## src/rtl/ysyx_22040386_mem_stage_pkg.sv

```systemverilog
// rtl/ysyx_22040386_mem_stage_pkg.sv - shared encodings for the memory-access stage
package ysyx_22040386_mem_stage_pkg;

  localparam logic [2:0] MASK_B  = 3'b000;
  localparam logic [2:0] MASK_H  = 3'b001;
  localparam logic [2:0] MASK_W  = 3'b010;
  localparam logic [2:0] MASK_D  = 3'b011;
  localparam logic [2:0] MASK_BU = 3'b100;
  localparam logic [2:0] MASK_HU = 3'b101;
  localparam logic [2:0] MASK_WU = 3'b110;

  localparam logic [7:0] SIZE_MASK_B = 8'h01;
  localparam logic [7:0] SIZE_MASK_H = 8'h03;
  localparam logic [7:0] SIZE_MASK_W = 8'h0F;
  localparam logic [7:0] SIZE_MASK_D = 8'hFF;

  typedef enum logic [1:0] {IDLE, REQ, WAIT, DONE} state_t;

  // Low two bits of the size code select the width; 111 falls into the doubleword slot.
  function automatic logic [7:0] size_mask(input logic [2:0] mem_mask);
    case (mem_mask[1:0])
      2'b00:   size_mask = SIZE_MASK_B;
      2'b01:   size_mask = SIZE_MASK_H;
      2'b10:   size_mask = SIZE_MASK_W;
      default: size_mask = SIZE_MASK_D;
    endcase
  endfunction

endpackage

```

## src/rtl/ysyx_22040386_mem_stage_lsu_align.sv

```systemverilog
// rtl/ysyx_22040386_mem_stage_lsu_align.sv - store lane shift, load extract/extend
// Misalign detect present only with YSYX_22040386_MEM_MISALIGN_CHECK_EN
module ysyx_22040386_lsu_align
  import ysyx_22040386_mem_stage_pkg::*;
#(
  parameter int XLEN = 64
) (
  input  logic [2:0]      i_offset,
  input  logic [2:0]      i_mem_mask,
  input  logic [XLEN-1:0] i_wr_data,
  input  logic [XLEN-1:0] i_rdata,
  output logic [XLEN-1:0] o_wdata,
  output logic [7:0]      o_wmask,
  output logic [XLEN-1:0] o_load_data
`ifdef YSYX_22040386_MEM_MISALIGN_CHECK_EN
  , output logic          o_misalign
`endif
);

  logic [5:0]      w_shamt;
  logic [XLEN-1:0] w_shifted;

  assign w_shamt   = {i_offset, 3'b000};
  assign o_wmask   = size_mask(i_mem_mask) << i_offset;
  assign o_wdata   = i_wr_data << w_shamt;
  assign w_shifted = i_rdata >> w_shamt;

  always_comb begin
    o_load_data = w_shifted;
    case (i_mem_mask)
      MASK_B:  o_load_data = {{(XLEN-8){w_shifted[7]}}, w_shifted[7:0]};
      MASK_H:  o_load_data = {{(XLEN-16){w_shifted[15]}}, w_shifted[15:0]};
      MASK_W:  o_load_data = {{(XLEN-32){w_shifted[31]}}, w_shifted[31:0]};
      MASK_BU: o_load_data = {{(XLEN-8){1'b0}}, w_shifted[7:0]};
      MASK_HU: o_load_data = {{(XLEN-16){1'b0}}, w_shifted[15:0]};
      MASK_WU: o_load_data = {{(XLEN-32){1'b0}}, w_shifted[31:0]};
      default: o_load_data = w_shifted;
    endcase
  end

`ifdef YSYX_22040386_MEM_MISALIGN_CHECK_EN
  always_comb begin
    o_misalign = 1'b0;
    case (i_mem_mask[1:0])
      2'b00:   o_misalign = 1'b0;
      2'b01:   o_misalign = i_offset[0];
      2'b10:   o_misalign = |i_offset[1:0];
      default: o_misalign = |i_offset;
    endcase
  end
`endif

endmodule

```

## src/rtl/ysyx_22040386_mem_stage.sv

```systemverilog
// rtl/ysyx_22040386_mem_stage.sv - memory-access stage: dmem request FSM and WB output buffer
// Optional misaligned-access trap: YSYX_22040386_MEM_MISALIGN_CHECK_EN
module ysyx_22040386_mem_stage
  import ysyx_22040386_mem_stage_pkg::*;
#(
  parameter int XLEN       = 64,
  parameter int REG_ADDR_W = 5
) (
  input  logic                  clk,
  input  logic                  rst_n,
  input  logic                  in_valid,
  output logic                  in_ready,
  input  logic [XLEN-1:0]       in_alu_result,
  input  logic [XLEN-1:0]       in_mem_wr_data,
  input  logic [XLEN-1:0]       in_reg_wr_data,
  input  logic [REG_ADDR_W-1:0] in_reg_wr_addr,
  input  logic [2:0]            in_mem_mask,
  input  logic                  in_RegWrite,
  input  logic                  in_MemWrite,
  input  logic                  in_MemRead,
  output logic                  dmem_req_valid,
  input  logic                  dmem_req_ready,
  output logic [XLEN-1:0]       dmem_req_addr,
  output logic                  dmem_req_wen,
  output logic [XLEN-1:0]       dmem_req_wdata,
  output logic [7:0]            dmem_req_wmask,
  input  logic                  dmem_resp_valid,
  input  logic [XLEN-1:0]       dmem_resp_rdata,
  output logic                  out_valid,
  input  logic                  out_ready,
  output logic [REG_ADDR_W-1:0] out_reg_wr_addr,
  output logic [XLEN-1:0]       out_reg_wr_data,
  output logic                  out_RegWrite
`ifdef YSYX_22040386_MEM_MISALIGN_CHECK_EN
  , output logic                out_misalign
`endif
);

  state_t                r_state, w_next_state;
  logic [XLEN-1:0]       r_addr, r_wr_data, r_out_data;
  logic [REG_ADDR_W-1:0] r_reg_wr_addr;
  logic [2:0]            r_mask;
  logic                  r_memread, r_memwrite, r_regwrite;
  logic                  w_accept, w_mem, w_skip, w_use_latched, w_store_req;
  logic [2:0]            w_al_off, w_al_mask;
  logic [XLEN-1:0]       w_al_wr_data, w_wdata, w_load_data;
  logic [7:0]            w_wmask;
`ifdef YSYX_22040386_MEM_MISALIGN_CHECK_EN
  logic                  r_misalign, w_misalign;
`endif

  assign in_ready = (r_state == IDLE) | ((r_state == DONE) & out_ready);
  assign w_accept = in_valid & in_ready;
  assign w_mem    = in_MemRead | in_MemWrite;

  // While a request is in flight the aligner works on the latched packet;
  // otherwise it looks at the incoming one so misalignment is known at accept.
  assign w_use_latched = (r_state == REQ) | (r_state == WAIT);
  assign w_al_off      = w_use_latched ? r_addr[2:0] : in_alu_result[2:0];
  assign w_al_mask     = w_use_latched ? r_mask      : in_mem_mask;
  assign w_al_wr_data  = w_use_latched ? r_wr_data   : in_mem_wr_data;

  ysyx_22040386_lsu_align #(.XLEN(XLEN)) u_align (
    .i_offset    (w_al_off),
    .i_mem_mask  (w_al_mask),
    .i_wr_data   (w_al_wr_data),
    .i_rdata     (dmem_resp_rdata),
    .o_wdata     (w_wdata),
    .o_wmask     (w_wmask),
    .o_load_data (w_load_data)
`ifdef YSYX_22040386_MEM_MISALIGN_CHECK_EN
    , .o_misalign (w_misalign)
`endif
  );

`ifdef YSYX_22040386_MEM_MISALIGN_CHECK_EN
  assign w_skip       = w_mem & w_misalign;
  assign out_misalign = r_misalign;
`else
  assign w_skip = 1'b0;
`endif

  always_ff @(posedge clk) begin
    if (!rst_n) r_state <= IDLE;
    else        r_state <= w_next_state;
  end

  always_comb begin
    w_next_state = r_state;
    case (r_state)
      IDLE, DONE: begin
        if (w_accept)              w_next_state = (w_mem & ~w_skip) ? REQ : DONE;
        else if (r_state == DONE && out_ready) w_next_state = IDLE;
      end
      REQ:     if (dmem_req_ready)  w_next_state = WAIT;
      WAIT:    if (dmem_resp_valid) w_next_state = DONE;
      default: w_next_state = IDLE;
    endcase
  end

  always_ff @(posedge clk) begin
    if (!rst_n) begin
      r_addr        <= '0;
      r_wr_data     <= '0;
      r_out_data    <= '0;
      r_reg_wr_addr <= '0;
      r_mask        <= '0;
      r_memread     <= 1'b0;
      r_memwrite    <= 1'b0;
      r_regwrite    <= 1'b0;
`ifdef YSYX_22040386_MEM_MISALIGN_CHECK_EN
      r_misalign    <= 1'b0;
`endif
    end else if (w_accept) begin
      r_addr        <= in_alu_result;
      r_wr_data     <= in_mem_wr_data;
      r_out_data    <= in_reg_wr_data;
      r_reg_wr_addr <= in_reg_wr_addr;
      r_mask        <= in_mem_mask;
      r_memread     <= in_MemRead & ~w_skip;
      r_memwrite    <= in_MemWrite & ~w_skip;
      r_regwrite    <= in_RegWrite & ~w_skip;
`ifdef YSYX_22040386_MEM_MISALIGN_CHECK_EN
      r_misalign    <= w_skip;
`endif
    end else if (r_state == WAIT && dmem_resp_valid && r_memread && !r_memwrite) begin
      r_out_data    <= w_load_data;
    end
  end

  assign w_store_req     = (r_state == REQ) & r_memwrite;
  assign dmem_req_valid  = (r_state == REQ);
  assign dmem_req_addr   = {r_addr[XLEN-1:3], 3'b000};
  assign dmem_req_wen    = r_memwrite;
  assign dmem_req_wdata  = w_store_req ? w_wdata : '0;
  assign dmem_req_wmask  = w_store_req ? w_wmask : 8'h00;

  assign out_valid       = (r_state == DONE);
  assign out_reg_wr_addr = r_reg_wr_addr;
  assign out_reg_wr_data = r_out_data;
  assign out_RegWrite    = r_regwrite;

endmodule

```

## config.mk

```make
export PLATFORM = asap7
export DESIGN_NAME = ysyx_22040386_mem_stage
export DESIGN_NICKNAME = d
export VERILOG_FILES = /design/src/rtl/ysyx_22040386_mem_stage_pkg.sv /design/src/rtl/ysyx_22040386_mem_stage_lsu_align.sv /design/src/rtl/ysyx_22040386_mem_stage.sv
export SDC_FILE = /design/constraint.sdc
export NUM_CORES = 1
export LEC_CHECK = 0
export BUFFER_PORTS_ARGS = -buffer_cell BUFx2_ASAP7_75t_R
export CAP_MARGIN = 0
export CORE_MARGIN = 1
export CORE_UTILIZATION = 47
export CORNER = WC
export CTS_BUF_LIST = BUFx2_ASAP7_75t_R BUFx4_ASAP7_75t_R BUFx8_ASAP7_75t_R
export DETAILED_ROUTE_END_ITERATION = 16
export PLACE_DENSITY = 0.77
export SYNTH_ARGS = -nofsm -noshare
export SYNTH_HDL_FRONTEND = slang
export SYNTH_SLANG_ARGS = --single-unit
```

## constraint.sdc

```tcl
# times in ps, capacitances in fF
create_clock -name clk -period 1930 [get_ports clk]
set_input_delay 96.5 -clock clk [delete_from_list [all_inputs] [get_ports clk]]
set_output_delay 96.5 -clock clk [all_outputs]
set_load 10 [all_outputs]
```

## asap7_excerpts/config.mk

```make
# Excerpt of asap7/config.mk
# A value set with ?= is a default, which the design's own settings replace.
export DONT_USE_CELLS          = *x1p*_ASAP7* *xp*_ASAP7*
export DONT_USE_CELLS          += SDF* ICG*
export MIN_ROUTING_LAYER       ?= M2
export MIN_CLK_ROUTING_LAYER   ?= M4
export MAX_ROUTING_LAYER       ?= M7
```

## asap7_excerpts/tech.lef

```lef
# Excerpt of asap7/lef/asap7_tech_1x_201209.lef
LAYER M1
  TYPE ROUTING ;
  DIRECTION VERTICAL ;
  PITCH 0.036 ;
  WIDTH 0.018 ;
END M1
LAYER M2
  TYPE ROUTING ;
  DIRECTION HORIZONTAL ;
  WIDTH 0.018 ;
  PITCH 0.045 0.036 ;
END M2
LAYER M3
  TYPE ROUTING ;
  DIRECTION VERTICAL ;
  PITCH 0.036 ;
  WIDTH 0.018 ;
END M3
LAYER M4
  TYPE ROUTING ;
  DIRECTION HORIZONTAL ;
  PITCH 0.048 ;
  WIDTH 0.024 ;
END M4
LAYER M5
  TYPE ROUTING ;
  DIRECTION VERTICAL ;
  PITCH 0.048 ;
  WIDTH 0.024 ;
END M5
LAYER M6
  TYPE ROUTING ;
  DIRECTION HORIZONTAL ;
  PITCH 0.064 ;
  WIDTH 0.032 ;
END M6
LAYER M7
  TYPE ROUTING ;
  DIRECTION VERTICAL ;
  PITCH 0.064 ;
  WIDTH 0.032 ;
  TYPE ROUTING ;
  DIRECTION VERTICAL ;
END M7
# Excerpt of asap7/lef/asap7sc7p5t_28_R_1x_220121a.lef
SITE asap7sc7p5t
  CLASS CORE ;
  SIZE 0.054 BY 0.270 ;
END asap7sc7p5t
```

## asap7_excerpts/setRC.tcl

```tcl
# Excerpt of asap7/setRC.tcl
# Resistance in kohm and capacitance in fF, per um of wire. Final timing uses extracted values instead.
set_layer_rc -layer M2 -resistance 4.62311E-02 -capacitance 1.84542E-01
set_layer_rc -layer M3 -resistance 3.63251E-02 -capacitance 1.53955E-01
set_layer_rc -layer M4 -resistance 2.03083E-02 -capacitance 1.89434E-01
set_layer_rc -layer M5 -resistance 1.93005E-02 -capacitance 1.71593E-01
set_layer_rc -layer M6 -resistance 1.18619E-02 -capacitance 1.76146E-01
set_layer_rc -layer M7 -resistance 1.25311E-02 -capacitance 1.47030E-01
set_wire_rc -signal -resistance 3.23151E-02 -capacitance 1.73323E-01
set_wire_rc -clock -resistance 5.13971E-02 -capacitance 1.44549E-01
```

## asap7_excerpts/cells.lib

```liberty
/* Parts of the Liberty data used for synthesis and timing (excerpt, values as in the source).
   Cells: for some kinds of gate, the type with the most total area after synthesis (run 1). Some
   cells of the worst setup path after synthesis (run 1) are included. Delay tables are given for
   some arcs of that path, cut to the rows and columns near its slews and loads. Where several
   tables fit an arc's edges, the slowest sets its delay; tables that set no delay on this path are
   left out. All files have the units and conditions of the first. Other cells, attributes and
   tables are omitted. */
/* asap7/lib/NLDM/asap7sc7p5t_AO_RVT_SS_nldm_211120.lib.gz */
library (asap7sc7p5t_AO_RVT_SS_nldm_211120) {
  delay_model : table_lookup;
  capacitive_load_unit (1,ff);
  leakage_power_unit : "1pW";
  time_unit : "1ps";
  voltage_unit : "1V";
  input_threshold_pct_fall : 50;
  input_threshold_pct_rise : 50;
  nom_temperature : 100;
  nom_voltage : 0.63;
  output_threshold_pct_fall : 50;
  output_threshold_pct_rise : 50;
  slew_lower_threshold_pct_fall : 10;
  slew_lower_threshold_pct_rise : 10;
  slew_upper_threshold_pct_fall : 90;
  slew_upper_threshold_pct_rise : 90;
  operating_conditions (PVT_0P63V_100C) {
    process : 1;
    temperature : 100;
    voltage : 0.63;
  }
  cell (AO21x1_ASAP7_75t_R) {
    area : 0.08748;
    leakage_power () {
      value : 1595.57;
    }
    pin (Y) {
      direction : output;
      function : "(A1 * A2) + (B)";
    }
    pin (A1) {
      direction : input;
      capacitance : 0.514506;
    }
    pin (A2) {
      direction : input;
      capacitance : 0.528252;
    }
    pin (B) {
      direction : input;
      capacitance : 0.529141;
    }
  }
}
/* asap7/lib/NLDM/asap7sc7p5t_INVBUF_RVT_SS_nldm_220122.lib.gz */
library (asap7sc7p5t_INVBUF_RVT_SS_nldm_211120) {
  lu_table_template (delay_template_7x7_x1) {
    variable_1 : input_net_transition;
    variable_2 : total_output_net_capacitance;
  }
  cell (BUFx2_ASAP7_75t_R) {
    area : 0.0729;
    leakage_power () {
      value : 1885.9;
    }
    pin (Y) {
      direction : output;
      function : "A";
    }
    pin (A) {
      direction : input;
      capacitance : 0.5065;
    }
  }
  cell (BUFx3_ASAP7_75t_R) {
    area : 0.08748;
    pin (Y) {
      direction : output;
      function : "A";
      timing () {
        related_pin : "A";
        timing_sense : positive_unate;
        timing_type : combinational;
        cell_rise (delay_template_7x7_x1) {
          index_1 ("40, 80");
          index_2 ("5.76, 11.52");
          values ( \
            "44.2903, 56.9299", \
            "54.324, 67.0602" \
          );
        }
      }
    }
    pin (A) {
      direction : input;
      capacitance : 0.587707;
    }
  }
  cell (BUFx6f_ASAP7_75t_R) {
    area : 0.1458;
    pin (Y) {
      direction : output;
      function : "A";
      timing () {
        related_pin : "A";
        timing_sense : positive_unate;
        timing_type : combinational;
        cell_rise (delay_template_7x7_x1) {
          index_1 ("20, 40, 80, 160");
          index_2 ("2.88, 5.76, 11.52, 23.04");
          values ( \
            "26.0903, 29.8465, 36.5101, 49.2132", \
            "32.6793, 36.4116, 43.1712, 55.8653", \
            "41.9632, 45.89, 52.7456, 65.4894", \
            "55.0518, 59.2984, 66.3618, 79.146" \
          );
        }
      }
    }
    pin (A) {
      direction : input;
      capacitance : 1.11924;
    }
  }
}
/* asap7/lib/NLDM/asap7sc7p5t_OA_RVT_SS_nldm_211120.lib.gz */
library (asap7sc7p5t_OA_RVT_SS_nldm_211120) {
  lu_table_template (delay_template_7x7_x1) {
    variable_1 : input_net_transition;
    variable_2 : total_output_net_capacitance;
  }
  cell (OA211x2_ASAP7_75t_R) {
    area : 0.11664;
    leakage_power () {
      value : 2244.72;
    }
    pin (Y) {
      direction : output;
      function : "(A1 * B * C) + (A2 * B * C)";
    }
    pin (A1) {
      direction : input;
      capacitance : 0.452518;
    }
    pin (A2) {
      direction : input;
      capacitance : 0.481403;
    }
    pin (B) {
      direction : input;
      capacitance : 0.364942;
    }
    pin (C) {
      direction : input;
      capacitance : 0.375156;
    }
  }
  cell (OAI22x1_ASAP7_75t_R) {
    area : 0.1458;
    pin (Y) {
      direction : output;
      function : "(!A1 * !A2) + (!B1 * !B2)";
      timing () {
        related_pin : "B2";
        timing_sense : negative_unate;
        timing_type : combinational;
        when : "(A1 * A2 * !B1)";
        cell_rise (delay_template_7x7_x1) {
          index_1 ("40, 80, 160, 320");
          index_2 ("2.88, 5.76, 11.52");
          values ( \
            "42.398, 60.7225, 97.0654", \
            "54.273, 73.6625, 110.118", \
            "70.5963, 96.1358, 136.715", \
            "92.2308, 125.768, 178.752" \
          );
        }
      }
    }
    pin (A1) {
      direction : input;
      capacitance : 0.986373;
    }
    pin (A2) {
      direction : input;
      capacitance : 1.12479;
    }
    pin (B1) {
      direction : input;
      capacitance : 0.900174;
    }
    pin (B2) {
      direction : input;
      capacitance : 1.03847;
    }
  }
}
/* asap7/lib/NLDM/asap7sc7p5t_SEQ_RVT_SS_nldm_220123.lib */
library (asap7sc7p5t_SEQ_RVT_SS_nldm_220123) {
  lu_table_template (delay_template_7x7) {
    variable_1 : input_net_transition;
    variable_2 : total_output_net_capacitance;
  }
  cell (DFFHQNx1_ASAP7_75t_R) {
    area : 0.2916;
    leakage_power () {
      value : 3148.24;
    }
    pin (QN) {
      direction : output;
      function : "IQN";
      timing () {
        related_pin : "CLK";
        timing_sense : non_unate;
        timing_type : rising_edge;
        cell_rise (delay_template_7x7) {
          index_1 ("5, 10, 20");
          index_2 ("0.72, 1.44, 2.88");
          values ( \
            "68.8935, 76.5347, 89.0468", \
            "70.7005, 78.3365, 90.8545", \
            "74.3807, 82.0118, 94.5251" \
          );
        }
      }
    }
    pin (CLK) {
      direction : input;
      capacitance : 0.446638;
    }
    pin (D) {
      direction : input;
      capacitance : 0.524726;
    }
    ff (IQN,IQNN) {
      clocked_on : "CLK";
      next_state : "!D";
    }
  }
}
/* asap7/lib/NLDM/asap7sc7p5t_SIMPLE_RVT_SS_nldm_211120.lib.gz */
library (asap7sc7p5t_SIMPLE_RVT_SS_nldm_211120) {
  lu_table_template (delay_template_7x7_x1) {
    variable_1 : input_net_transition;
    variable_2 : total_output_net_capacitance;
  }
  cell (AND2x2_ASAP7_75t_R) {
    area : 0.08748;
    pin (Y) {
      direction : output;
      function : "(A * B)";
      timing () {
        related_pin : "A";
        timing_sense : positive_unate;
        timing_type : combinational;
        cell_rise (delay_template_7x7_x1) {
          index_1 ("40, 80");
          index_2 ("1.44, 2.88, 5.76");
          values ( \
            "37.2507, 42.8406, 52.8431", \
            "44.7784, 50.621, 60.8046" \
          );
        }
      }
    }
    pin (A) {
      direction : input;
      capacitance : 0.447496;
    }
    pin (B) {
      direction : input;
      capacitance : 0.490388;
    }
  }
  cell (NAND2x1_ASAP7_75t_R) {
    area : 0.08748;
    leakage_power () {
      value : 1019.9;
    }
    pin (Y) {
      direction : output;
      function : "(!A) + (!B)";
      timing () {
        related_pin : "B";
        timing_sense : negative_unate;
        timing_type : combinational;
        cell_rise (delay_template_7x7_x1) {
          index_1 ("10, 20, 40");
          index_2 ("2.88, 5.76");
          values ( \
            "28.3629, 46.9443", \
            "31.8669, 50.5575", \
            "39.2225, 57.8283" \
          );
        }
      }
    }
    pin (A) {
      direction : input;
      capacitance : 0.924899;
    }
    pin (B) {
      direction : input;
      capacitance : 0.924444;
    }
  }
  cell (XNOR2x2_ASAP7_75t_R) {
    area : 0.16038;
    pin (Y) {
      direction : output;
      function : "(A * B) + (!A * !B)";
      timing () {
        related_pin : "A";
        timing_sense : negative_unate;
        timing_type : combinational;
        when : "!B";
        cell_fall (delay_template_7x7_x1) {
          index_1 ("10, 20, 40, 80");
          index_2 ("1.44, 2.88");
          values ( \
            "52.5217, 58.1019", \
            "55.9613, 61.532", \
            "62.1239, 67.681", \
            "70.9354, 76.5282" \
          );
        }
      }
    }
    pin (A) {
      direction : input;
      capacitance : 0.902191;
    }
    pin (B) {
      direction : input;
      capacitance : 0.858791;
    }
  }
}
```

Word level (Yosys, flattened, before mapping):

Cells that the tools add are included.

* eq/ne operators: 13
* shift operators: 3
* multiplexer cells: 15
* bitwise logic cells: 6
* reductions and logical operators: 11

Operator list (count)
* one-hot mux 64 bit (6 select lines): 1
* two-way mux 64 bit: 4
* << shifter 64 x 6 -> 64 bit: 1
* >> shifter 64 x 6 -> 64 bit: 1
* one-hot mux 8 bit (3 select lines): 1
* two-way mux 2 bit: 5
* equality test 3 bit (second input constant): 3
* two-way mux 8 bit: 1
* << shifter 8 x 3 -> 8 bit: 1
* equality test 2 bit (second input constant): 3
* two-way mux 3 bit: 2
* one-hot mux 2 bit (3 select lines): 1
* equality test 2 x 1 -> 1 bit (second input constant): 2
* logical AND 1 bit: 4
* zero test 2 bit: 2
* bitwise AND 1 bit: 3
* equality test 3 x 1 -> 1 bit (second input constant): 1
* equality test 3 x 2 -> 1 bit (second input constant): 1
* zero test 3 bit: 1
* != test 3 bit (second input constant): 1
* bitwise OR 1 bit: 3
* AND reduction 3 bit: 1
* != test 2 x 1 -> 1 bit (second input constant): 1
* != test 2 bit (second input constant): 1
* other kinds (3): 3

* flip-flop bits (word level): 205
* input port bits: 273
* output and inout port bits: 210
* logic and storage cells: 57

Logic depth before layout (Yosys ltp):

Gate-level depths: netlist (run 1).

* word-level depth: 7
* gate-level depth with buffers: 14
* gate-level depth less buffers: 8

Hierarchy:

From an unflattened synthesis (run 1), not the netlist that was laid out.

* cells, all modules: 2203
* area, all modules: 248.924 sq um

Modules (own cells, without submodules)
* ysyx_22040386_mem_stage: instances 1, cells each 1425, area each 172.875 sq um
* ysyx_22040386_lsu_align: instances 1, cells each 778, area each 76.049 sq um

Worst setup path before layout (run 1):

Ideal clock, no wire load.

* kind: register -> output
* from: reg r_state[1]
* to: out dmem_req_wdata[47]
* data arrival time: 676.1 ps
* path slack: 1157.4 ps
* stages on the path, launching flop included: 12
* path buffers: 6
* cells stage by stage: DFFHQNx1 -> BUFx6f -> XNOR2x2 -> BUFx3 -> NAND2x1 -> BUFx2 -> AND2x2 -> BUFx2 -> BUFx2 -> BUFx3 -> NAND2x1 -> OAI22x1

* word-level cells in the longest chain between the ends: 5
* elaborated cells between the ends (all ways): 8
* classes of those cells: eq/ne (2); shift (1); mux (3); bitwise (2)

Ends and longest elaborated chain
* from (decl): RTL line ysyx_22040386_mem_stage.sv:39 `state_t r_state, w_next_state;`
* from (signal assigned): RTL line ysyx_22040386_mem_stage.sv:85 `else r_state <= w_next_state;`
* equality test 2 x 1 -> 1 bit or equality test 2 bit (tied branches): RTL line ysyx_22040386_mem_stage.sv:58, ysyx_22040386_mem_stage.sv:131
* bitwise OR 1 bit: RTL line ysyx_22040386_mem_stage.sv:58 `assign w_use_latched = (r_state == REQ) | (r_state == WAIT);`
* two-way mux 64 bit or two-way mux 3 bit (tied branches): RTL line ysyx_22040386_mem_stage.sv:61, ysyx_22040386_mem_stage.sv:59
* << shifter 64 x 6 -> 64 bit: RTL line ysyx_22040386_mem_stage_lsu_align.sv:25 `assign o_wdata = i_wr_data << w_shamt;`
* two-way mux 64 bit (*): RTL line ysyx_22040386_mem_stage.sv:135 `assign dmem_req_wdata = w_store_req ? w_wdata : '0;`
* to (decl): RTL line ysyx_22040386_mem_stage.sv:25 `output logic [XLEN-1:0] dmem_req_wdata,`

Mark *: on every way between the ends. The rest lies on a longest branch, timed or not.

Final worst setup path (run 1):

* from: reg r_state[1]
* to: out dmem_req_wdata[52]

Same word-level chain as after synthesis.

Cells and area after synthesis (run 1), for the excerpt's cell types:

Instances and area
* DFFHQNx1: count 205, area of all instances 59.778 sq um
* BUFx2: count 425, area of all instances 30.982 sq um
* OA211x2: count 255, area of all instances 29.743 sq um
* AO21x1: count 315, area of all instances 27.556 sq um
* NAND2x1: count 145, area of all instances 12.685 sq um
* AND2x2: count 68, area of all instances 5.949 sq um
* BUFx6f: count 24, area of all instances 3.499 sq um
* OAI22x1: count 14, area of all instances 2.041 sq um
* BUFx3: count 4, area of all instances 0.350 sq um
* XNOR2x2: count 1, area of all instances 0.160 sq um
* other types (24): count 631, area of all instances 58.626 sq um
* total: count 2087, area of all instances 231.370 sq um

Slew, load and delay along the worst setup path after synthesis (run 1):

Ideal clock, no wire load.

* kind: register -> output
* launch clock arrival: 0.0 ps

Arc by arc
* DFFHQNx1: arc CLK to QN, edge in and out rise to rise, slew at the input 0.0 ps, load 1.90 fF, cell delay 78.8 ps, arrival at the output 78.8 ps
* BUFx6f: arc A to Y, edge in and out rise to rise, slew at the input 45.4 ps, load 6.28 fF, cell delay 38.3 ps, arrival at the output 117.1 ps
* XNOR2x2: arc A to Y, edge in and out rise to fall, slew at the input 22.0 ps, load 1.08 fF, cell delay 55.2 ps, arrival at the output 172.2 ps
* BUFx3: arc A to Y, edge in and out fall to fall, slew at the input 17.1 ps, load 5.80 fF, cell delay 38.1 ps, arrival at the output 210.4 ps
* NAND2x1: arc B to Y, edge in and out fall to rise, slew at the input 26.5 ps, load 3.28 fF, cell delay 36.8 ps, arrival at the output 247.2 ps
* BUFx2: arc A to Y, edge in and out rise to rise, slew at the input 58.0 ps, load 5.24 fF, cell delay 54.6 ps, arrival at the output 301.8 ps
* AND2x2: arc A to Y, edge in and out rise to rise, slew at the input 43.5 ps, load 1.89 fF, cell delay 39.7 ps, arrival at the output 341.5 ps
* BUFx2: arc A to Y, edge in and out rise to rise, slew at the input 22.2 ps, load 6.62 fF, cell delay 48.4 ps, arrival at the output 389.9 ps
* BUFx2: arc A to Y, edge in and out rise to rise, slew at the input 52.3 ps, load 8.09 fF, cell delay 62.4 ps, arrival at the output 452.3 ps
* BUFx3: arc A to Y, edge in and out rise to rise, slew at the input 63.0 ps, load 10.10 fF, cell delay 59.6 ps, arrival at the output 512.0 ps
* NAND2x1: arc A to Y, edge in and out rise to fall, slew at the input 54.3 ps, load 8.89 fF, cell delay 59.9 ps, arrival at the output 571.9 ps
* OAI22x1: arc B2 to Y, edge in and out fall to rise, slew at the input 91.5 ps, load 10.00 fF, cell delay 104.2 ps, arrival at the output 676.1 ps

* data arrival time: 676.1 ps
* data required time: 1833.5 ps
* path slack: 1157.4 ps

==> results of run 1 <==
stage by stage:
stage          util, %  instances  total power [mW]  instance area, µm²  worst slack (ps)
2_1_floorplan        -       2089             0.615                 231              1157
3_3_place_gp      49.1       2298             0.647                 238               945
3_5_place_dp      49.1       2298             0.650                 238               928
4_1_cts           50.6       2349             0.738                 245               842
5_1_grt           50.6       2349             0.766                 245               766
6_report          50.6       2349             0.747                 245               790
cell families after synthesis:
group	after synthesis	synth area share, %
flops	205	25.8
other cells	1	0.0189
compound gates	845	39.8
buf+inv	622	18.4
simple gates	412	15.7
xor+xnor	2	0.139
worst max-delay path, cell delays in order (launching register included):
cell and delay, ps:
DFFHQNx1_ASAP7_75t_R 127, XOR2x2_ASAP7_75t_R 107, NAND2x1_ASAP7_75t_R 33, NAND2x1_ASAP7_75t_R 23
BUFx5_ASAP7_75t_R 101, BUFx2_ASAP7_75t_R 167, NAND2x1_ASAP7_75t_R 29, OA211x2_ASAP7_75t_R 66
AO21x1_ASAP7_75t_R 39, AO22x1_ASAP7_75t_R 50, AO32x1_ASAP7_75t_R 52, BUFx2_ASAP7_75t_R 57
power by group through the flow:
stage                     combinational (mW)  sequential (mW)  clock (mW)
after floorplan                        0.465            0.150           0
after global placement                 0.496            0.152           0
after detailed placement               0.498            0.152           0
after CTS                              0.500            0.149      0.0900
after global routing                   0.523            0.150      0.0935
final                                  0.509            0.149      0.0895
area by class of cell:
type,instances,area [µm²]
Fill cell,2496,239
Multi-Input combinational cell,1259,129
Sequential cell,205,59.8
Timing Repair Buffer,502,37.1
Inverter,167,7.30
Clock buffer,43,6.60
Tap cell,162,4.72
Clock inverter,8,0.496
Tie cell,3,0.131
metal layers:
| layer | vias to the layer above | wire length (µm) |
|---|---|---|
| M4 | 407 | 1180 |
| M7 | - | 0 |
| M3 | 2077 | 3230 |
| M2 | 10660 | 2320 |
| M5 | 2 | 566 |
| M1 | 7351 | - |
| M6 | 0 | 1 |
final timing paths:
path | from | end | cells after the start
worst max-delay path | r_state[1] | dmem_req_wdata[52] | 11
worst min-delay path | in_reg_wr_data[1] | out_reg_wr_data[1] | 2
worst min register to register | out_reg_wr_data[55] | out_reg_wr_data[55] | 2
worst max register to register | r_state[1] | r_wr_data[5] | 8
cells in the final DEF (no fill, tap or decap), drive strengths merged:
| cell type | netlist | routed |
|---|---|---|
| AO222 | 6 | 6 |
| XNOR2 | 1 | 1 |
| AOI211 | 9 | 9 |
| OA33 | 1 | 1 |
| INV | 167 | 175 |
| OR3 | 31 | 31 |
| OA21 | 85 | 85 |
| AO21 | 315 | 315 |
| OR4 | 1 | 1 |
| AND3 | 128 | 128 |
| OA31 | 8 | 8 |
| NOR3 | 2 | 2 |
| AND4 | 6 | 6 |
| TIELO | 1 | 3 |
| XOR2 | 1 | 1 |
| AO32 | 49 | 49 |
| AO221 | 39 | 39 |
| NOR2 | 8 | 8 |
| AO22 | 18 | 18 |
| NAND2 | 145 | 145 |
| OA211 | 255 | 255 |
| OAI22 | 14 | 14 |
| AOI21 | 27 | 27 |
| DFFHQN | 205 | 205 |
| OAI21 | 1 | 1 |
| AND2 | 68 | 68 |
| OA22 | 8 | 8 |
| AOI22 | 10 | 10 |
| BUF | 455 | 545 |
| OR2 | 23 | 23 |
synthesized netlist by cell type (6+ instances only):
master and number:
AND2x2_ASAP7_75t_R 68, AND3x1_ASAP7_75t_R 128, AND4x1_ASAP7_75t_R 6, AO21x1_ASAP7_75t_R 315
AO221x1_ASAP7_75t_R 39, AO222x2_ASAP7_75t_R 6, AO22x1_ASAP7_75t_R 18, AO32x1_ASAP7_75t_R 49
AOI211x1_ASAP7_75t_R 9, AOI21x1_ASAP7_75t_R 27, AOI22x1_ASAP7_75t_R 10, BUFx2_ASAP7_75t_R 425
BUFx6f_ASAP7_75t_R 24, DFFHQNx1_ASAP7_75t_R 205, INVx1_ASAP7_75t_R 167, NAND2x1_ASAP7_75t_R 145
NOR2x1_ASAP7_75t_R 8, OA211x2_ASAP7_75t_R 255, OA21x2_ASAP7_75t_R 85, OA22x2_ASAP7_75t_R 8
OA31x2_ASAP7_75t_R 8, OAI22x1_ASAP7_75t_R 14, OR2x2_ASAP7_75t_R 22, OR3x1_ASAP7_75t_R 31
registers in the layout, indices dropped and copies added, names as in the netlist:
signal / cells
out_reg_wr_addr: 5
dmem_req_wen: 1
r_wr_data: 64
r_mask: 3
r_memread: 1
out_reg_wr_data: 64
r_addr: 64
r_state: 2
out_RegWrite: 1
==> Implementation_results.wiki, run 1 <==
{| class="wikitable"
! Metric !! Value
|-
| Number of diodes added for antenna fixing || 0
|-
| Switching power total || roughly 0.35 mW
|-
| Maximum count of clock buffers along a single path || 3
|-
| Drt pass-1 iters || 4
|-
| Switching power share of the total || 46.8%
|-
| Netlist area before placement || 231 µm²
|-
| Buffers inserted during post-CTS setup optimization || 0
|-
| Number of distinct library cell variants in the gate-level netlist after synthesis || 34
|-
| CTS tree || built
|-
| Fraction of power consumed by the clock network || 12.0%
|-
| RSZ-0062 raised after global routing || no
|-
| Category of the most critical setup path || flip-flop to primary output
|-
| Number of vias per cell after detailed routing || about 8.7
|-
| M4 demand-to-capacity share in global routing || 5.87%
|-
| Register-to-register path setup slack || just over 900 ps
|-
| Achievable Freq || 0.878 GHz
|-
| Area Overhead vs Synth || 5.90%
|-
| H-tree lvl count || 1
|-
| # rows || 81
|-
| Combinational fraction of design power || 68.1%
|-
| Clk slew on worst S/H paths || between 20 and 25 ps
|-
| Synth area leaders || DFFHQNx1_ASAP7_75t_R, BUFx2_ASAP7_75t_R, OA211x2_ASAP7_75t_R
|-
| DRC violation count after routing || 0
|-
| GR Layer Usage M3 || 26.6%
|-
| Number of global-route vias before repair || 18.1k
|-
| Proportion of netlist area held by the largest area contributor || between 20% and 30%
|-
| Outcome || complete, no violations
|-
| Remaining max-slew budget at the tightest pin || under 10%
|-
| Busiest metal layer after global routing || M2
|-
| Pin count of the biggest net entering global routing || about 110
|-
| Number of instances in the synthesized netlist || 2,087
|-
| Total clock buffers created by CTS || 28
|-
| Synth Register Bits || approximately 200
|-
| Total detailed-routing wirelength || between 7000 and 8000 µm
|-
| Total congestion overflow || 0
|-
| Starting density of the core || approximately 48%
|-
| Slew at the pin with the worst max-slew slack || 308 ps
|-
| Post-CTS resize count || 0
|-
| Kind of start point of the critical path || flip-flop
|-
| Clock Latency Late Sink || approximately 120 ps
|-
| Average cell area after synthesis || 0.111 µm²
|-
| Worst IR Drop VDD || roughly 1.4 mV
|-
| Area of the core || 484 µm²
|-
| Worst EP required || 1834 ps
|-
| Fraction of layout instances using a drive strength above 1 || 46.2%
|-
| Arr. time, crit path || 1043 ps
|-
| Clock net sink count || 205
|-
| Die area || approximately 590 µm²
|-
| Overall via count from detail_route || about 20k
|-
| Hold Fails Final Rpt || 0
|-
| Total negative slack for setup checks || 0 ps
|-
| Die Span X || between 20 and 25 µm
|-
| Max-cap check violation count || 0
|-
| Worst slack on hold paths || between 10 and 15 ps
|-
| Sequential share of power || 19.9%
|-
| Routed len/inst || 3.11 µm
|-
| Worst hold-check path type || input port to flip-flop
|-
| Aggregate global-route resource usage || 14.2%
|-
| DRC violation total after the first TritonRoute iteration || ~830
|-
| Routability congestion estimate from global placement || 0.627
|-
| Lkg Pwr || between 3000 and 4000 nW
|-
| Peak fanout along the critical path || 100
|-
| Pins over their slew limit || 0
|-
| Power Internal || 0.394 mW
|-
| Pwr per Cell Area || 3050 mW/mm²
|-
| Final critical delay including setup and external delays || ~1100 ps
|-
| Leading register cell type out of synthesis || DFFHQNx1_ASAP7_75t_R
|-
| Dpl hpwl || 5380 µm
|-
| Cell taking the most area after synthesis || DFFHQNx1_ASAP7_75t_R
|-
| M2 GRT Util || about 31%
|-
| Crit path capture type || primary output
|-
| Worst clock skew || 8.67 ps
|-
| Die H || 24.2 µm
|-
| IO Pins || 483
|-
| Fraction of registers with async set/reset || 0%
|-
| Cell at the root of the clock tree || BUFx8_ASAP7_75t_R
|-
| Count of buffers inserted at the top-level ports || 479
|-
| Final critical-path share of the clock period || roughly three fifths
|-
| Portion of the post-synthesis area used by sequential elements || about 26%
|-
| Setup violators final || 0
|-
| Post-CTS Hold Buffers || 0
|-
| Nets@finish || 2,439
|-
| Yosys warnings || 1
|-
| First-pass GRT wire length || 10,500 µm
|-
| Final antenna-violating net count || 0
|}
Note: power is estimated with default switching activity, not from simulation.
==> inputs of run 2 (changes only) <==
--- a/config.mk
+++ b/config.mk
@@ -5,6 +5,7 @@
 export SDC_FILE = /design/constraint.sdc
 export NUM_CORES = 1
 export LEC_CHECK = 0
+export ABC_AREA = 1
 export BUFFER_PORTS_ARGS = -buffer_cell BUFx2_ASAP7_75t_R
 export CAP_MARGIN = 0
 export CORE_MARGIN = 1
@@ -12,7 +13,7 @@
 export CORNER = WC
 export CTS_BUF_LIST = BUFx2_ASAP7_75t_R BUFx4_ASAP7_75t_R BUFx8_ASAP7_75t_R
 export DETAILED_ROUTE_END_ITERATION = 16
-export PLACE_DENSITY = 0.77
+export PLACE_DENSITY = 0.8
 export SYNTH_ARGS = -nofsm -noshare
 export SYNTH_HDL_FRONTEND = slang
 export SYNTH_SLANG_ARGS = --single-unit
==> constraint.sdc (replaced) <==
# times in ps, capacitances in fF
create_clock -name clk -period 1020 [get_ports clk]
set_input_delay 51 -clock clk [delete_from_list [all_inputs] [get_ports clk]]
set_output_delay 51 -clock clk [all_outputs]
set_load 10 [all_outputs]
==> Implementation_results.wiki, run 2 <==
{| class="wikitable"
! Metric !! Value
|-
| Switching power total || 1.06 mW
|-
| Synth Register Bits || 205
|-
| First-pass GRT wire length || 10,400 µm
|-
| Clk slew on worst S/H paths || 22 ps
|-
| Number of diodes added for antenna fixing || 0
|-
| Dpl hpwl || 5100 µm
|-
| Netlist area before placement || 225 µm²
|-
| Worst Reg-to-Reg Cells || 10
|-
| Most common cell after layout, fill and taps aside || BUFx2_ASAP7_75t_R
|-
| Portion of the post-synthesis area used by sequential elements || 26.6%
|-
| Buffers inserted during post-CTS setup optimization || 0
|-
| Arr. time, crit path || 941 ps
|-
| Max-cap check violation count || 0
|-
| Worst clock skew || 11.4 ps
|-
| Die area || 569 µm²
|-
| Total detailed-routing wirelength || a little over 7000 µm
|-
| Slew at the pin with the worst max-slew slack || 287 ps
|-
| Worst slack on hold paths || 5.13 ps
|-
| Achievable Freq || slightly above 1 GHz
|-
| M4 WL || 951 µm
|-
| RSZ-0062 raised after global routing || no
|-
| Outcome || complete, no violations
|-
| Post-placement setup slack || between 100 and 150 ps
|-
| Aggregate global-route resource usage || 14.3%
|-
| Leading post-synthesis cells by instance count || BUFx2_ASAP7_75t_R, OA21x2_ASAP7_75t_R, AO21x1_ASAP7_75t_R
|-
| Pwr per Cell Area || 7260 mW/mm²
|-
| Top-count cell post-synth || BUFx2_ASAP7_75t_R
|-
| Die Span X || 23.9 µm
|-
| Final standard cell count with taps included and fillers excluded || 2,750
|-
| DRC violation total after the first TritonRoute iteration || 333
|-
| Total negative slack for setup checks || 0 ps
|-
| Pwr Total || 1.98 mW
|-
| Cell at the root of the clock tree || BUFx8_ASAP7_75t_R
|-
| Switching power share of the total || 53.4%
|-
| Placed Cells || 2,399
|-
| Power Internal || 0.920 mW
|-
| Design area || 273 µm²
|-
| Nets@finish || about 2.8k
|-
| # rows || 80
|-
| DRC violation count after routing || 0
|-
| Worst hold-check path type || input port to flip-flop
|-
| Count of buffers inserted at the top-level ports || 479
|-
| Wire length on M2 || 2230 µm
|-
| Combinational fraction of design power || around three quarters
|-
| Kind of start point of the critical path || flip-flop
|-
| Average cell area after synthesis || between 0.1 and 0.15 µm²
|-
| IO Pins || about 480
|-
| Category of the most critical setup path || flip-flop to primary output
|-
| Fraction of layout instances using a drive strength above 1 || between 40% and 50%
|-
| Area of placed instances || 244 µm²
|-
| Area Overhead vs Synth || 21.5%
|-
| Drt pass-1 iters || 6
|-
| Setup violators final || 0
|-
| Synth area leaders || DFFHQNx1_ASAP7_75t_R, OA21x2_ASAP7_75t_R, BUFx2_ASAP7_75t_R
|-
| Number of global-route vias before repair || 19.1k
|-
| Hold Fails Final Rpt || 0
|-
| Smallest setup slack after layout || 27.6 ps
|-
| Worst EP required || roughly 970 ps
|-
| Final antenna-violating net count || 0
|-
| Highest-count cells in the layout ignoring fill and taps || BUFx2_ASAP7_75t_R, OA21x2_ASAP7_75t_R, AO21x1_ASAP7_75t_R
|-
| Die H || between 20 and 25 µm
|-
| CTS tree || built
|-
| Sequential share of power || 16.9%
|-
| Maximum count of clock buffers along a single path || 3
|-
| Worst IR Drop VDD || 3.93 mV
|-
| Layout Utilization || 57.9%
|-
| Clock net sink count || 205
|-
| Peak fanout along the critical path || 57
|-
| Pins over their slew limit || 0
|-
| WHS Path Cells || 3
|-
| Area of the core || 471 µm²
|-
| Final critical-path share of the clock period || 97.3%
|-
| Leading register cell type out of synthesis || DFFHQNx1_ASAP7_75t_R
|-
| Cell taking the most area after synthesis || DFFHQNx1_ASAP7_75t_R
|-
| Overall via count from detail_route || 20.5k
|-
| Remaining max-slew budget at the tightest pin || a little over a tenth
|-
| Lkg Pwr || around 3300 nW
|-
| Final critical delay including setup and external delays || 992 ps
|-
| Pin count of the biggest net entering global routing || 83
|-
| Number of distinct library cell variants in the gate-level netlist after synthesis || 36
|-
| Fraction of power consumed by the clock network || 8.3%
|-
| Proportion of netlist area held by the largest area contributor || 26.6%
|-
| Routed len/inst || roughly 2.6 µm
|-
| Routability congestion estimate from global placement || 0.615
|-
| Starting density of the core || about 48%
|-
| Yosys warnings || 1
|-
| Total congestion overflow || 0
|-
| Crit path capture type || primary output
|-
| H-tree lvl count || 1
|-
| Number of instances in the synthesized netlist || 2,041
|-
| Total clock buffers created by CTS || 28
|-
| Clock Latency Late Sink || about 130 ps
|-
| M3 wire length || 3410 µm
|-
| Number of vias per cell after detailed routing || 7.46
|-
| Fraction of registers with async set/reset || 0%
|}
run 2: cells by family (layout without fill, tap and decap cells):
family	Yosys count	in the layout	share of synthesized area, %
AND/OR/NAND/NOR	451	451	18.0
XOR/XNOR	2	2	0.143
flip-flops	205	205	26.6
buffers and inverters	518	1065	14.5
other	1	3	0.0195
AO/OA/AOI/OAI	864	864	40.7
run 2: repair_timing:
action                                  in CTS  in global routing
resized for setup                            0                  4
hold buffers                               293                  9
endpoints found under the hold margin      202                  9
endpoints found under the setup margin       0                 32
run 2: path summary, 6_finish.rpt:
path,to,startpoint,slack [ps]
min reg2reg,r_mask[0],r_mask[0],78
max reg2reg,out_reg_wr_data[48],r_state[1],107
min,r_wr_data[41],in_mem_wr_data[41],5
max,dmem_req_wdata[60],r_state[1],28
run 2: power by group through the flow:
| stage | clock [mW] | sequential, mW | combinational (mW) |
|---|---|---|---|
| 4_1_cts | 0.165 | 0.335 | 1.46 |
| 5_1_grt | 0.173 | 0.338 | 1.53 |
| 6_report | 0.164 | 0.335 | 1.48 |
| 3_3_place_gp | 0 | 0.340 | 1.43 |
| 3_5_place_dp | 0 | 0.341 | 1.44 |
| 2_1_floorplan | 0 | 0.337 | 1.30 |
run 2: layout make-up:
cell class                 count  area, µm²
tap                          160       4.67
tie                            3      0.131
inverter                     211       9.59
clock buffer                  40       6.08
fill                        2389        198
timing repair buffer         805       59.2
sequential                   205       59.8
clock inverter                 9       1.09
multi-input combinational   1317        132
run 2: worst max-delay path, cell delays in order (launching register included):
cell and delay (ps):
DFFHQNx1_ASAP7_75t_R 121, XOR2x2_ASAP7_75t_R 106, NAND2x1_ASAP7_75t_R 30, OAI21x1_ASAP7_75t_R 28, BUFx5_ASAP7_75t_R 101, BUFx2_ASAP7_75t_R 163
NOR2x1_ASAP7_75t_R 55, AO21x1_ASAP7_75t_R 52, OAI22x1_ASAP7_75t_R 30, BUFx2_ASAP7_75t_R 73
run 2: routing by layer:
layer  share of wire [%]  track usage, %
M3                    48            29.8
M2                    32            30.1
M6                     0               0
M4                    13            4.74
M5                   6.5            5.26
M7                     0               0
==> inputs of run 3 (changes only) <==
==> constraint.sdc (replaced) <==
# times in ps, capacitances in fF
create_clock -name clk -period 1020 [get_ports clk]
set_input_delay 153 -clock clk [delete_from_list [all_inputs] [get_ports clk]]
set_output_delay 153 -clock clk [all_outputs]
set_load 10 [all_outputs]
==> Implementation_results.wiki, run 3 (synthesized netlist as in run 2, its figures left out) <==
{| class="wikitable"
! Metric !! Value
|-
| Outcome || finished with violations
|-
| Violated checks || slew limit
|-
| Number of buffer and inverter instances along the worst setup path || 5
|-
| Final critical delay including setup and external delays || 987 ps
|-
| Pin count of the biggest net entering global routing || 83
|-
| Kind of start point of the critical path || flip-flop
|-
| Count of buffers inserted at the top-level ports || ~480
|-
| Maximum count of clock buffers along a single path || 3
|-
| Peak fanout along the critical path || 19
|-
| DRC violation total after the first TritonRoute iteration || 355
|-
| Fraction of layout instances using a drive strength above 1 || 41.1%
|-
| Aggregate global-route resource usage || 13.6%
|-
| Stages on worst setup path || 11
|-
| IO Pins || slightly below 500
|-
| Worst Reg-to-Reg Cells || 14
|-
| Slew at the pin with the worst max-slew slack || between 300 and 400 ps
|-
| Pins over their slew limit || 28
|-
| Final critical-path share of the clock period || 96.8%
|-
| # rows || 80
|-
| FF+latch area || 59.8 µm²
|-
| First-pass GRT wire length || 9720 µm
|-
| Buffers inserted during post-CTS setup optimization || 0
|-
| Register-to-register path setup slack || 115 ps
|-
| Crit path capture type || primary output
|-
| Worst IR Drop VDD || 4.71 mV
|-
| Category of the most critical setup path || flip-flop to primary output
|-
| Clock Latency Late Sink || 126 ps
|-
| Multi-input gate area || 132 µm²
|-
| Clock net sink count || 205
|-
| Achievable Freq || 1.01 GHz
|-
| Area of the core || 471 µm²
|-
| Dpl hpwl || a little over 5000 µm
|-
| Die area || 569 µm²
|-
| Layout Utilization || 53.4%
|-
| Worst EP required || 867 ps
|-
| Hold Fails Final Rpt || 0
|-
| Setup violators final || 0
|-
| Max-cap check violation count || 0
|-
| Die Span X || between 20 and 25 µm
|-
| Number of fill cells in the layout || 2,470
|-
| Gate family responsible for the most delay along the worst path || buffers and inverters
|-
| Slowest library cell on the worst path || DFFHQNx2_ASAP7_75t_R
|-
| Total detailed-routing wirelength || 6670 µm
|-
| H-tree lvl count || 1
|-
| Overall via count from detail_route || ~19k
|-
| Drt pass-1 iters || 4
|-
| Total clock buffers created by CTS || 29
|-
| Final antenna-violating net count || 0
|-
| Total negative slack for setup checks || 0 ps
|-
| Arr. time, crit path || 834 ps
|-
| Remaining max-slew budget at the tightest pin || -3.56%
|-
| Routability congestion estimate from global placement || 0.614
|-
| Number of diodes added for antenna fixing || 0
|-
| DRC violation count after routing || 0
|-
| Routed len/inst || 2.72 µm
|-
| Worst clock skew || approximately 9.9 ps
|-
| Number of global-route vias before repair || 17.3k
|-
| RSZ-0062 raised after global routing || no
|-
| Area of placed instances || 244 µm²
|-
| Number of vias per cell after detailed routing || between 7 and 8
|-
| Highest-count cells in the layout ignoring fill and taps || BUFx2_ASAP7_75t_R, OA21x2_ASAP7_75t_R, AO21x1_ASAP7_75t_R
|-
| Worst slack on hold paths || a little over 60 ps
|-
| Total congestion overflow || 0
|-
| Lkg Pwr || 3050 nW
|-
| Starting density of the core || 47.7%
|-
| Die H || 23.9 µm
|-
| Post-CTS Hold Buffers || 0
|-
| Area Overhead vs Synth || 12.0%
|-
| CTS tree || built
|-
| Longest individual stage delay on the worst path || 123 ps
|-
| Pwr per Cell Area || 7810 mW/mm²
|-
| Clk slew on worst S/H paths || 23 ps
|-
| Design area || 252 µm²
|-
| Most common cell after layout, fill and taps aside || BUFx2_ASAP7_75t_R
|-
| Nets@finish || ~2.5k
|-
| WHS Path Cells || 2
|-
| Worst hold-check path type || input port to flip-flop
|-
| Critical path, cell by cell || INVx1, NOR2x1, INVx2, AO21x1, OAI21x1, INVx2, NAND2x2, INVx1, AOI22x1, AO32x1, BUFx2
|-
| Cell at the root of the clock tree || BUFx8_ASAP7_75t_R
|}
run 3: cell types whose count changed in the layout (fill, tap and decap cells not counted), moves of 2 or more:
cell / previous run / this run
BUFx2_ASAP7_75t_R: 800 / 501
BUFx8_ASAP7_75t_R: 31 / 34
BUFx3_ASAP7_75t_R: 5 / 7
INVx3_ASAP7_75t_R: 2 / 4
run 3: layout make-up:
cell class | instances | area share [%]
clock buffer | 44 | 2.61
inverter | 211 | 3.81
tap | 160 | 1.85
clock inverter | 8 | 0.232
sequential | 205 | 23.8
timing repair buffer | 508 | 15.0
tie | 3 | 0.0522
multi-input combinational | 1317 | 52.6
run 3: through the flow:
stage,total power [mW],cells,setup WS (ps)
2_1_floorplan,1.64,2043,250
3_3_place_gp,1.77,2404,109
3_5_place_dp,1.78,2404,97.0
4_1_cts,1.95,2456,2.20
5_1_grt,2.02,2456,3.78
6_report,1.97,2456,33.1
run 3: power breakdown:
part,switching (mW),internal [mW],leakage [nW]
sequential,0.0291,0.306,567
clock,0.0749,0.0956,128
combinational,0.943,0.515,2350
total,1.05,0.916,3050
run 3: path summary, 6_finish.rpt:
kind | startpoint | endpoint
setup / recovery | r_state[1] | dmem_req_wmask[7]
hold / removal | in_alu_result[28] | r_addr[28]
setup reg to reg | r_state[1] | out_reg_wr_data[42]
hold reg to reg | r_addr[2] | r_addr[2]
run 3: layer usage:
layer	share of wire (%)	track usage, %	up-vias	routed length (µm)
M7	0.030	0.0496	-	2
M6	0	0	2	0
M5	8.1	6.40	4	542
M4	15	5.83	337	999
M3	45	26.1	1549	3030
M2	31	28.5	10089	2100
M1	-	-	7127	-
run 3: repair_timing:
action | in CTS | in global routing
gates cloned | 0 | 0
endpoints found under the setup margin | 5 | 29
hold endpoints to repair | 0 | 0
gates resized for setup | 4 | 6
